### config.mk
export PLATFORM = asap7
export DESIGN_NAME = par_mult_responder_flat
export DESIGN_NICKNAME = d
export VERILOG_FILES = /design/src/rtl/par_mult_if.sv /design/src/rtl/par_mult_responder.sv /design/src/flat_wrapper.sv
export SDC_FILE = /design/constraint.sdc
export NUM_CORES = 1
export LEC_CHECK = 0
export BUFFER_PORTS_ARGS = -buffer_cell BUFx4_ASAP7_75t_R
export CORE_MARGIN = 0.75
export CORE_UTILIZATION = 60
export CORNER = TC
export DETAILED_ROUTE_END_ITERATION = 8
export GPL_ROUTABILITY_DRIVEN = 1
export PLACE_DENSITY_LB_ADDON = 0.15
export SETUP_SLACK_MARGIN = 20.0
export SYNTH_ARGS = -nofsm -noshare
export SYNTH_HDL_FRONTEND = slang
export SYNTH_SLANG_ARGS = --single-unit
### constraint.sdc
# times in ps, capacitances in fF
create_clock -name clk -period 1640 [get_ports clk]
set_clock_uncertainty 20 [all_clocks]
set_input_delay 82 -clock clk [delete_from_list [all_inputs] [get_ports clk]]
set_output_delay 82 -clock clk [all_outputs]
set_load 5 [all_outputs]
### src/rtl/par_mult_if.sv
// Parity-protected multiply handshake: the tester side (master) drives the
// operands and req, and the responder side (slave) returns ack and the result.
interface par_mult_if;
  logic [15:0] arg_a;
  logic        arg_a_parity;
  logic [15:0] arg_b;
  logic        arg_b_parity;
  logic        req;
  logic        ack;
  logic [31:0] result;
  logic        result_parity;
  logic        result_rdy;
  logic        arg_parity_error;

  modport master (
    output arg_a, arg_a_parity, arg_b, arg_b_parity, req,
    input  ack, result, result_parity, result_rdy, arg_parity_error
  );

  modport slave (
    input  arg_a, arg_a_parity, arg_b, arg_b_parity, req,
    output ack, result, result_parity, result_rdy, arg_parity_error
  );
endinterface

### src/rtl/par_mult_responder.sv
// Responder end of the parity-checked multiply handshake: captures operands on
// req, acks, and returns the signed product (or a flagged zero) LATENCY edges later.
module par_mult_responder #(
  parameter int LATENCY = 3
) (
  input  logic        clk,
  input  logic        rst_n,
  par_mult_if.slave   bus
);

  localparam int CNT_W = 4;

  typedef enum logic [1:0] {IDLE, BUSY, DONE} state_t;

  state_t                  state, state_nx;
  logic [CNT_W-1:0]        cnt, cnt_nx;
  logic                    ack_nx, rdy_nx, capture, finish;

  logic signed [15:0]      a_p0, b_p0;
  logic                    perr_p0;
  logic                    ack_p0;

  logic signed [31:0]      prod;
  logic signed [31:0]      result_p1;
  logic                    rpar_p1, perr_p1, rdy_p1;

  function automatic logic parity_bad(input logic [15:0] v, input logic p);
    return p != (^v);
  endfunction

  // DONE behaves like IDLE for a held req, so back-to-back captures need no idle cycle.
  always_comb begin
    state_nx = state;
    cnt_nx   = cnt;
    ack_nx   = 1'b0;
    rdy_nx   = 1'b0;
    capture  = 1'b0;
    finish   = 1'b0;
    case (state)
      IDLE, DONE: begin
        if (bus.req) begin
          capture  = 1'b1;
          ack_nx   = 1'b1;
          state_nx = BUSY;
          cnt_nx   = CNT_W'(LATENCY - 1);
        end else begin
          state_nx = IDLE;
        end
      end
      BUSY: begin
        // The ack cycle is not part of the countdown.
        if (ack_p0) begin
          cnt_nx = cnt;
        end else if (cnt == '0) begin
          state_nx = DONE;
          rdy_nx   = 1'b1;
          finish   = 1'b1;
        end else begin
          cnt_nx = cnt - 1'b1;
        end
      end
      default: state_nx = IDLE;
    endcase
  end

  always_ff @(posedge clk or negedge rst_n) begin
    if (!rst_n) begin
      state <= IDLE;
      cnt   <= '0;
    end else begin
      state <= state_nx;
      cnt   <= cnt_nx;
    end
  end

  // Stage p0: operand capture
  always_ff @(posedge clk) begin
    if (capture) begin
      a_p0    <= bus.arg_a;
      b_p0    <= bus.arg_b;
      perr_p0 <= parity_bad(bus.arg_a, bus.arg_a_parity) ||
                 parity_bad(bus.arg_b, bus.arg_b_parity);
    end
  end

  always_comb begin
    prod = $signed({{16{a_p0[15]}}, a_p0}) * $signed({{16{b_p0[15]}}, b_p0});
    if (perr_p0) prod = '0;
  end

  // Stage p1: result registers, updated only on entry to DONE
  always_ff @(posedge clk or negedge rst_n) begin
    if (!rst_n) begin
      ack_p0    <= 1'b0;
      rdy_p1    <= 1'b0;
      result_p1 <= '0;
      rpar_p1   <= 1'b0;
      perr_p1   <= 1'b0;
    end else begin
      ack_p0 <= ack_nx;
      rdy_p1 <= rdy_nx;
      if (finish) begin
        result_p1 <= prod;
        rpar_p1   <= ^prod;
        perr_p1   <= perr_p0;
      end
    end
  end

  assign bus.ack              = ack_p0;
  assign bus.result_rdy       = rdy_p1;
  assign bus.result           = result_p1;
  assign bus.result_parity    = rpar_p1;
  assign bus.arg_parity_error = perr_p1;

endmodule

### src/flat_wrapper.sv
// flat-port wrapper written by rule: the top's interface ports become plain ports
module par_mult_responder_flat 
#(
  parameter int LATENCY = 3
)
  (clk, rst_n, bus_arg_a, bus_arg_a_parity, bus_arg_b, bus_arg_b_parity, bus_req, bus_ack, bus_result, bus_result_parity, bus_result_rdy, bus_arg_parity_error);
  par_mult_if bus_i ();
  input  logic clk;
  input  logic rst_n;
  input wire logic [$bits(bus_i.arg_a)-1:0] bus_arg_a;
  input wire logic [$bits(bus_i.arg_a_parity)-1:0] bus_arg_a_parity;
  input wire logic [$bits(bus_i.arg_b)-1:0] bus_arg_b;
  input wire logic [$bits(bus_i.arg_b_parity)-1:0] bus_arg_b_parity;
  input wire logic [$bits(bus_i.req)-1:0] bus_req;
  output wire logic [$bits(bus_i.ack)-1:0] bus_ack;
  output wire logic [$bits(bus_i.result)-1:0] bus_result;
  output wire logic [$bits(bus_i.result_parity)-1:0] bus_result_parity;
  output wire logic [$bits(bus_i.result_rdy)-1:0] bus_result_rdy;
  output wire logic [$bits(bus_i.arg_parity_error)-1:0] bus_arg_parity_error;
  assign bus_i.arg_a = bus_arg_a;
  assign bus_i.arg_a_parity = bus_arg_a_parity;
  assign bus_i.arg_b = bus_arg_b;
  assign bus_i.arg_b_parity = bus_arg_b_parity;
  assign bus_i.req = bus_req;
  assign bus_ack = bus_i.ack;
  assign bus_result = bus_i.result;
  assign bus_result_parity = bus_i.result_parity;
  assign bus_result_rdy = bus_i.result_rdy;
  assign bus_arg_parity_error = bus_i.arg_parity_error;
  par_mult_responder #(.LATENCY(LATENCY)) u_core (.clk(clk), .rst_n(rst_n), .bus(bus_i));
endmodule
# --- Word-level counts from Yosys, hierarchy flattened ---
# Cells that the tools add are included.
classes:
  n_addsub: 1
  n_mul: 1
  n_div: 0
  order_cmp: 0
  eq_ne: 8
  shifts: 0
  muxes: 14
  n_bitwise: 0
  reduce_logical: 10
op_table:
  columns: ["operator", "count"]
  rows:
  - ["16-bit by 16-bit multiplier with 32-bit output", 1]
  - ["32-bit 2-to-1 mux", 1]
  - ["16-bit parity", 2]
  - ["32-bit parity", 1]
  - ["4-bit 2-to-1 mux", 3]
  - ["4-bit case mux with 2 select lines", 1]
  - ["1-bit 2-to-1 mux", 6]
  - ["2-bit inequality test, second input constant", 3]
  - ["4-bit zero test", 1]
  - ["2-bit 2-to-1 mux", 2]
  - ["2-bit case mux with 2 select lines", 1]
  - ["4-bit AND reduction", 1]
  - ["4-bit by 1-bit subtractor with 4-bit output, second input constant", 1]
  - ["2-bit by 1-bit equality test with 1-bit output, second input constant", 1]
  - ["2-bit equality test, second input constant", 1]
  - ["2-bit zero test", 1]
  - ["1-bit inequality test", 2]
  - ["2-bit by 1-bit inequality test with 1-bit output, second input constant", 1]
  - ["2-bit AND reduction", 1]
  - ["2-bit nonzero test", 1]
  - ["2-bit OR reduction", 1]
  - ["1-bit logical OR", 1]
totals:
  register_bits: 75
  latchBits: 0
  mem_bits_rw: 0
  mem_bits_ro: 0
  word_cells: 44
  memories: 0

# --- Longest topological paths before layout ---
# Gate-level depths: netlist (run 1).
depth:
  word_depth: 4
  mapped_depth: 35
  depth_no_buf: 31

# --- Worst setup path before layout (run 1) ---
# No wires, ideal clock.
synth_timing:
  path_type: "reg2reg"
  startpoint: "reg u_core.b_p0[1]"
  endpoint: "reg u_core.rpar_p1, in the netlist u_core.bus.result_parity"
  arrival_time_ps: 1250.5
  t_required_ps: 1601.0
  setup_slack_ps: 350.4
  stages_incl_launch_ff: 35
  n_path_buf: 4
  cell_sequence: "DFFHQNx1 BUFx2 BUFx2 BUFx2 NOR2x1 FAx1 BUFx2 INVx1 XNOR2x2 AND3x1 NOR2x1 FAx1 INVx1 FAx1 AOI211x1 OA211x2 AOI221x1 AO21x1 FAx1 AO221x2 XOR2x2 NOR3x1 OR5x1 OA211x2 OR3x1 OA211x2 OR3x1 NAND3x1 AND3x2 OA21x2 OA21x2 OA21x2 OR3x1 AND4x1 OA31x2"
synth_via:
  elab_chain_cells: 3
synth_rtl:
  columns: ["item", "line", "rtl"]
  rows:
  - ["start, declared", "par_mult_responder.sv:19", "logic signed [15:0] a_p0, b_p0;"]
  - ["start signal, assigned", "par_mult_responder.sv:80", "b_p0 <= bus.arg_b;"]
  - ["16-bit by 16-bit multiplier with 32-bit output", "par_mult_responder.sv:87", "prod = $signed({{16{a_p0[15]}}, a_p0}) * $signed({{16{b_p0[15]}}, b_p0});"]
  - ["32-bit 2-to-1 mux", "par_mult_responder.sv:88", "if (perr_p0) prod = '0;"]
  - ["32-bit parity", "par_mult_responder.sv:104", "rpar_p1 <= ^prod;"]
  - ["end signal, assigned", "par_mult_responder.sv:104", null]
  - ["end, declared", "par_mult_responder.sv:25", "logic rpar_p1, perr_p1, rdy_p1;"]
# No other way between the ends.
# A chain may end at the register's enable or synchronous reset.

# --- Worst setup path in the final report (run 1) ---
layout_timing:
  startpoint: "reg u_core.b_p0[3]"
  endpoint: "reg u_core.rpar_p1, in the netlist u_core.bus.result_parity"
# Same word-level chain as after synthesis.

==> results.py, run 1 <==
metrics = {
    "synthesis": {
        "synth_seq_cells": 75,
        "ys_seq_area_share_pct": 12.31,
        "ys.warnings.count": 1,
        "yosys-top-cells-count": "437 x INVx1, 282 x NOR2x1, 234 x FAx1",
        "synth_top_cell_by_area": "FAx1",
        "synth.distinct_cells": 45,
        "synth_most_common_cell": "INVx1",
        "synth_area_um2": 207.5,
        "synthFlopType": "DFFASRHQNx1",
        "synth_top_area_share_pct": 23.02,
        "syn_inst": 1835,
        "syn_area_per_cell_um2": 0.1131,
        "async_reset_ff_share_pct": 56.00,
        "synth_area_leaders": "FAx1 23%, NOR2x1 12%, INVx1 9.2%, DFFASRHQNx1 7.7%, XNOR2x2 7.3%",
    },
    "floorplan": {
        "initial_utilization_pct": 60.83,
        "pin_count": 73,
        "die_x_um": 20.10,
        "die_area_um2": 403.8,
        "die_y_um": 20.10,
        "core_area_um2": 341.1,
        "rows": 68,
    },
    "routing": {
        "wl_per_cell_um": 1.932,
        "drt_iter0_markers": 358,
        "first_pass_iters": 4,
        "routed_wl_um": 3887,
        "ant_nets": 0,
        "drc": 0,
        "viasPerCell": 6.888,
        "num_vias": 13860,
    },
    "timing": {
        "fin_tns_setup_ps": 0,
        "hold_viol": 0,
        "period_minus_slack_ps": 1442,
        "min_period_over_period_pct": 87.93,
        "max_freq_mhz": 693.5,
        "grt_setup_unrepaired": "false",
        "setup_viol": 0,
        "relSlewSlack_pct": 18.06,
        "drv_slew": 0,
        "worst_pin_slew_ps": 262.2,
    },
    "final_layout": {
        "diodes": 0,
        "drive_gt1_share_pct": 25.05,
        "area_growth_pct": 4.027,
        "final_nets": 2142,
    },
    "run": {
        "cap_violations": 0,
    },
    "clocking": {
        "post-cts-setup-buffers": 0,
        "clock_sinks": 75,
        "cts_hold_buffers": 0,
        "clk_path_buf_depth": 2,
        "clk_pin_slew_worst_paths_ps": 27,
        "clock_latency_ps": 68,
        "ctsResizeCount": 0,
        "cts_tree": "built",
        "htreeDepth": 3,
        "cts_buffers": 9,
        "cts-root-buf": "BUFx4",
    },
    "setup_path": {
        "crit_buf_inv": 3,
        "path_class": "reg -> reg",
        "crit_top_cell": "FAx1",
        "start_kind": "register",
        "crit_fanout": 19,
        "cpMaxStageDelayCell": "DFFHQNx1",
        "arrival_ps": 1473,
        "timing.rr.start": "u_core.b_p0[3]",
        "r2r_end": "u_core.bus.result_parity",
        "rr_worst_depth": 31,
        "r2r_slack_ps": 198,
        "cp.required_ps": 1671,
        "cp-end-kind": "register",
        "path_delay_family": "compound AO/OA/AOI/OAI gates",
        "critPathMaxStageDelay_ps": 141,
    },
    "global_routing": {
        "grt_max_degree": 52,
        "grt_usage_pct": 12.26,
        "grt_pass1_vias": 13320,
        "grt_pass1_wl_um": 6545,
        "grt-ovfl-total": 0,
    },
    "worst_hold_path": {
        "hp-class": "in -> async",
    },
    "place": {
        "place_congestion": 0.5811,
        "post-dp-hpwl_um": 3182,
        "port_buffers": 72,
    },
    "status": {
        "status": "finished, final reports clean",
    },
}
[how the worst max path moves through the flow]
stage / start / endpoint / slack [ps] / cells after the start
floorplan: u_core.b_p0[1] / u_core.bus.result_parity / 350 / 34
finish: u_core.b_p0[3] / u_core.bus.result_parity / 198 / 31
detailed placement: u_core.b_p0[3] / u_core.bus.result_parity / 213 / 31
global route: u_core.b_p0[3] / u_core.bus.result_parity / 146 / 31
CTS: u_core.b_p0[3] / u_core.bus.result_parity / 210 / 31
global placement: u_core.b_p0[3] / u_core.bus.result_parity / 242 / 31
[cell families (layout without fill, tap and decap cells)]
| group | count (synthesis) | in the layout | share of synthesized area, % |
|---|---|---|---|
| DFF | 75 | 75 | 12.31 |
| AOI/OAI and AO/OA | 219 | 219 | 11.60 |
| adders and majority gates | 272 | 272 | 25.43 |
| other | 1 | 42 | 0.02108 |
| buffers and inverters | 541 | 541 | 13.04 |
| xor gates and xnor gates | 174 | 174 | 13.49 |
| and+or+nand+nor | 553 | 553 | 24.12 |
[cell type report]
type | count | area, um2
clock buffer | 12 | 1.371
clock inverter | 4 | 0.3791
fill | 1981 | 125.2
inverter | 437 | 19.13
multi-input combinational | 1218 | 154.8
sequential | 75 | 25.56
tap | 136 | 3.966
tie | 42 | 1.837
timing repair buffer | 88 | 8.748
[metrics by stage]
stage	worst slack [ps]	instances	hold WS (ps)	cell area (um2)	utilization, %
6_report	198.0	2012	3.441	215.8	63.28
5_1_grt	146.5	2012	2.771	215.8	63.28
4_1_cts	209.6	2012	5.352	215.8	63.28
3_5_place_dp	212.9	1996	38.15	214.1	62.77
3_3_place_gp	242.2	1996	37.15	214.1	62.77
2_1_floorplan	350.4	1876	34.75	209.3	-
[worst register-to-register path: cells and delay by family, from the launching register on]
family          cells  stage delay, ps
xor+xnor            2              81
compound gates     11             399
fa+ha+maj           4             336
simple gates       11             356
flops               1             141
buf+inv             3              92
[flip-flops by register name (all words and copies together) (netlist names)]
signal	flops
u_core.a_p0	16
u_core.b_p0	16
u_core.bus.ack	1
u_core.bus.arg_parity_error	1
u_core.bus.result	32
u_core.bus.result_parity	1
u_core.bus.result_rdy	1
u_core.cnt	4
u_core.perr_p0	1
u_core.state	2
[placed cells by master, fill, tap and decap left out, drive strengths merged]
master	count
NOR3	7
OR3	41
AOI211	8
NOR2	283
XOR2	74
AOI221	2
AO22	2
DFFHQN	33
NAND3	5
INV	441
AO211	1
XNOR2	100
OA21	42
OAI21	17
FA	234
AND2	60
AO21	101
AO221	6
OR2	35
OR4	13
AND4	14
MAJ	38
AO32	4
NAND2	37
OR5	8
AND3	50
OA31	3
OA22	2
AOI21	8
DFFASRHQN	42
OAI22	5
OA211	7
TIEHI	42
AO31	3
BUF	100
AOI22	8
[per-layer routing]
layer	wire length (um)	up-vias	global-route usage [%]	share of wire [%]
M2	1447	7930	30.08	37
M3	1972	858	25.34	51
M4	429	44	2.981	11
M6	0	0	0	0
M1	-	5027	-	-
M5	37	0	1.118	0.95
M7	0	-	0	0
Power of run 1 is not shown: default switching activity piles up to over one toggle a cycle in this logic, so the estimate is an artifact.
==> run 2, diff against run 1 <==
PLACE_DENSITY = 0.92   (was not set)
PLACE_DENSITY_LB_ADDON = not set   (was 0.15)
RECOVER_POWER = 100   (was not set)
==> results.py, run 2 (synthesis results as in run 1) <==
metrics = {
    "status": {
        "status": "finished, violations left",
        "violations": "slew limit",
    },
    "place": {
        "place_congestion": 0.6014,
        "post-dp-hpwl_um": 3266,
        "port_buffers": 72,
    },
    "final_layout": {
        "final_common_cell": "INVx1",
        "drive_gt1_share_pct": 24.73,
        "area_growth_pct": 3.753,
        "largest_reg_flops": 32,
        "final_nets": 2138,
        "diodes": 0,
        "final_cell_mix": "437 x INVx1, 282 x NOR2x1, 234 x FAx1, 101 x AO21x1, 95 x XNOR2x2",
        "fillerInstances": 1532,
    },
    "routing": {
        "viasPerCell": 7.164,
        "first_pass_iters": 4,
        "drc": 0,
        "ant_nets": 0,
        "wl_per_cell_um": 1.950,
        "drt_iter0_markers": 449,
        "num_vias": 14390,
        "routed_wl_um": 3915,
    },
    "timing": {
        "period_minus_slack_ps": 1453,
        "min_period_over_period_pct": 88.62,
        "grt_setup_unrepaired": "false",
        "drv_slew": 51,
        "hold_viol": 0,
        "fin_tns_setup_ps": 0,
        "relSlewSlack_pct": -33.35,
        "max_freq_mhz": 688.1,
        "setup_viol": 0,
        "worst_pin_slew_ps": 426.7,
    },
    "setup_path": {
        "crit_fanout": 18,
        "path_class": "reg -> reg",
        "start_kind": "register",
        "cp-end-kind": "register",
        "critPathMaxStageDelay_ps": 134,
        "arrival_ps": 1483,
        "crit_buf_inv": 3,
        "crit_top_cell": "FAx1",
        "cp.required_ps": 1670,
        "cpMaxStageDelayCell": "DFFHQNx1",
        "path_delay_family": "compound AO/OA/AOI/OAI gates",
    },
    "floorplan": {
        "die_area_um2": 403.8,
        "die_x_um": 20.10,
        "rows": 68,
        "initial_utilization_pct": 60.83,
        "core_area_um2": 341.1,
        "pin_count": 73,
        "die_y_um": 20.10,
    },
    "clocking": {
        "clock_latency_ps": 68,
        "cts_hold_buffers": 0,
        "cts_tree": "built",
        "htreeDepth": 3,
        "clk_path_buf_depth": 2,
        "post-cts-setup-buffers": 0,
        "cts_buffers": 9,
        "clock_sinks": 75,
        "cts-root-buf": "BUFx4",
        "clk_pin_slew_worst_paths_ps": 26,
        "ctsResizeCount": 0,
    },
    "global_routing": {
        "grt_pass1_wl_um": 6573,
        "grt_usage_pct": 12.16,
        "grt_max_degree": 52,
        "grt-ovfl-total": 0,
        "grt_pass1_vias": 13820,
    },
    "run": {
        "cap_violations": 0,
    },
    "worst_hold_path": {
        "hp-class": "in -> async",
    },
}
==> run 2: cell types whose count changed in the layout (fill, tap and decap cells not counted), sizes merged <==
cell and delta:
BUF -5, INV +1
==> run 2: final timing paths <==
| check | cells past startpoint | from | end | slack, ps |
|---|---|---|---|---|
| setup / recovery | 31 | u_core.a_p0[4] | u_core.bus.result_parity | 187 |
| hold / removal | 1 | rst_n | u_core.bus.result[24] | 21 |
| setup reg to reg | 31 | u_core.a_p0[4] | u_core.bus.result_parity | 187 |
| hold reg to reg | 1 | u_core.bus.result[22] | u_core.bus.result[22] | 37 |
| max in group asynchronous | 1 | rst_n | u_core.bus.result[4] | 1536 |
| min in group clk | 2 | bus_arg_b[12] | u_core.b_p0[12] | 22 |
==> run 2: routing by layer <==
metal	share of wire, %	routed length [um]	global-route usage [%]	up-vias
M6	0.13	5	0	0
M3	53	2068	26.11	1283
M2	30	1169	27.30	7994
M5	1.1	42	1.248	6
M7	0	0	0	-
M4	16	629	4.304	77
M1	-	-	-	5025
==> run 2: layout make-up <==
type / count / area, um2 / share of cell area (%)
multi-input cells: 1218 / 154.8 / 71.92
flip-flops and latches: 75 / 25.56 / 11.87
inverters: 437 / 19.11 / 8.880
repair buffers: 84 / 8.354 / 3.881
well taps: 136 / 3.966 / 1.842
tie cells: 42 / 1.837 / 0.8534
clock buffers: 11 / 1.196 / 0.5554
clock inverters: 5 / 0.4228 / 0.1964
==> run 2: per-stage QoR <==
stage          area [um2]  hold slack [ps]  std cells  setup slack (ps)  util, %
2_1_floorplan       209.3            34.75       1876             350.4        -
3_3_place_gp        213.7            37.34       1992             247.4    62.67
3_5_place_dp        213.7            37.92       1992             211.9    62.67
4_1_cts             215.3            6.135       2008             205.7    63.14
5_1_grt             215.3            16.78       2008             144.6    63.12
6_report            215.3            20.86       2008             186.7    63.12
Power of run 2 is left out for the same reason.
==> run 3, diff against run 2 <==
CORE_MARGIN = 1   (was 0.75)
SETUP_SLACK_MARGIN = 50.0   (was 20.0)
==> results.py, run 3 (synthesis results as in run 1) <==
metrics = {
    "status": {
        "status": "finished, violations left",
        "violations": "slew limit",
    },
    "run": {
        "cap_violations": 0,
    },
    "timing": {
        "relSlewSlack_pct": -32.33,
        "worst_slack_ps": 176.8,
        "min_period_over_period_pct": 89.22,
        "worst_pin_slew_ps": 423.5,
        "drv_slew": 51,
        "fin_tns_setup_ps": 0,
        "hold_viol": 0,
        "setup_viol": 0,
        "period_minus_slack_ps": 1463,
        "max_freq_mhz": 683.4,
        "grt_setup_unrepaired": "false",
    },
    "clocking": {
        "cts-root-buf": "BUFx4",
        "cts_tree": "built",
        "post-cts-setup-buffers": 0,
        "htreeDepth": 3,
        "cts_hold_buffers": 0,
        "clk_pin_slew_worst_paths_ps": 25,
        "ctsResizeCount": 0,
        "clock_sinks": 75,
        "clk_path_buf_depth": 2,
        "cts_buffers": 9,
        "clock_latency_ps": 67,
    },
    "setup_path": {
        "cp-endpoint": "u_core.bus.result_parity",
        "critPathMaxStageDelay_ps": 140,
        "start_kind": "register",
        "crit_top_cell": "FAx1",
        "r2r_slack_ps": 177,
        "arrival_ps": 1493,
        "path_class": "reg -> reg",
        "cp.depth": 31,
        "r2r_end": "u_core.bus.result_parity",
        "rr_worst_depth": 31,
        "crit_fanout": 19,
        "path_delay_family": "compound AO/OA/AOI/OAI gates",
        "cp.required_ps": 1670,
        "cp-startpoint": "u_core.b_p0[3]",
        "cp-end-kind": "register",
        "cpMaxStageDelayCell": "DFFHQNx1",
        "timing.rr.start": "u_core.b_p0[3]",
        "crit_buf_inv": 3,
    },
    "final_layout": {
        "final_cell_mix": "437 x INVx1, 282 x NOR2x1, 234 x FAx1, 101 x AO21x1, 95 x XNOR2x2",
        "seqCellArea_um2": 25.56,
        "postLayoutCoreUtil_pct": 63.42,
        "multiInputGateArea_um2": 154.8,
        "final_common_cell": "INVx1",
        "area_growth_pct": 3.943,
        "fillerInstances": 1572,
        "final_nets": 2140,
        "layout.cells.non_filler": 2010,
        "diodes": 0,
        "drive_gt1_share_pct": 24.76,
        "largest_reg_flops": 32,
    },
    "floorplan": {
        "die_area_um2": 424.2,
        "pin_count": 73,
        "die_x_um": 20.60,
        "die_y_um": 20.60,
        "rows": 68,
        "core_area_um2": 340.1,
        "initial_utilization_pct": 61.01,
    },
    "routing": {
        "ant_nets": 0,
        "drt_iter0_markers": 478,
        "drt-m2-wl_um": 1205,
        "viasPerCell": 7.080,
        "num_vias": 14230,
        "m3WireLength_um": 2050,
        "first_pass_iters": 4,
        "drc": 0,
        "wl_per_cell_um": 1.942,
        "wl_m4_um": 611,
        "routed_wl_um": 3904,
    },
    "place": {
        "place_inst": 1994,
        "post-dp-hpwl_um": 3248,
        "dp_slack_ps": 211.8,
        "place_congestion": 0.5873,
        "port_buffers": 72,
    },
    "global_routing": {
        "grt_max_degree": 52,
        "grt_pass1_vias": 13790,
        "grt-ovfl-total": 0,
        "grt_usage_pct": 11.57,
        "grt_pass1_wl_um": 6582,
    },
    "worst_hold_path": {
        "hp-class": "in -> async",
    },
}
## run 3: cell count changes in the layout (fill, tap and decap cells not counted), sizes merged
cell | before | now
BUF | 95 | 98
INV | 442 | 441
## run 3: worst min path at each step
| stage | from | cells after the start | slack (ps) | to |
|---|---|---|---|---|
| floorplan | u_core.bus.result[2] | 1 | 35 | u_core.bus.result[2] |
| global placement | u_core.bus.result[22] | 1 | 37 | u_core.bus.result[22] |
| detailed placement | u_core.bus.result[22] | 1 | 38 | u_core.bus.result[22] |
| CTS | rst_n | 1 | 5 | u_core.bus.result[29] |
| global route | bus_arg_b[7] | 2 | 18 | u_core.b_p0[7] |
| finish | rst_n | 1 | 19 | u_core.bus.result[29] |
## run 3: layout make-up
| class | instances | share of cell area, % |
|---|---|---|
| clock buffers | 12 | 0.6964 |
| clock inverters | 4 | 0.1690 |
| inverters | 437 | 8.863 |
| multi-input cells | 1218 | 71.78 |
| flip-flops and latches | 75 | 11.85 |
| well taps | 136 | 1.839 |
| tie cells | 42 | 0.8519 |
| repair buffers | 86 | 3.948 |
## run 3: layer usage
layer	GRT usage [%]	share of wire [%]
M3	24.62	53
M7	0	0
M2	26.43	31
M4	4.016	16
M6	0	0.051
M5	1.053	0.90
## run 3: per-stage QoR
step / area, um2 / hold slack [ps]
after floorplan: 209.3 / 34.75
after global placement: 213.9 / 37.36
after detailed placement: 213.9 / 37.90
after CTS: 215.8 / 4.711
after global routing: 215.7 / 17.58
final: 215.7 / 19.25
Power of run 3 is left out for the same reason.
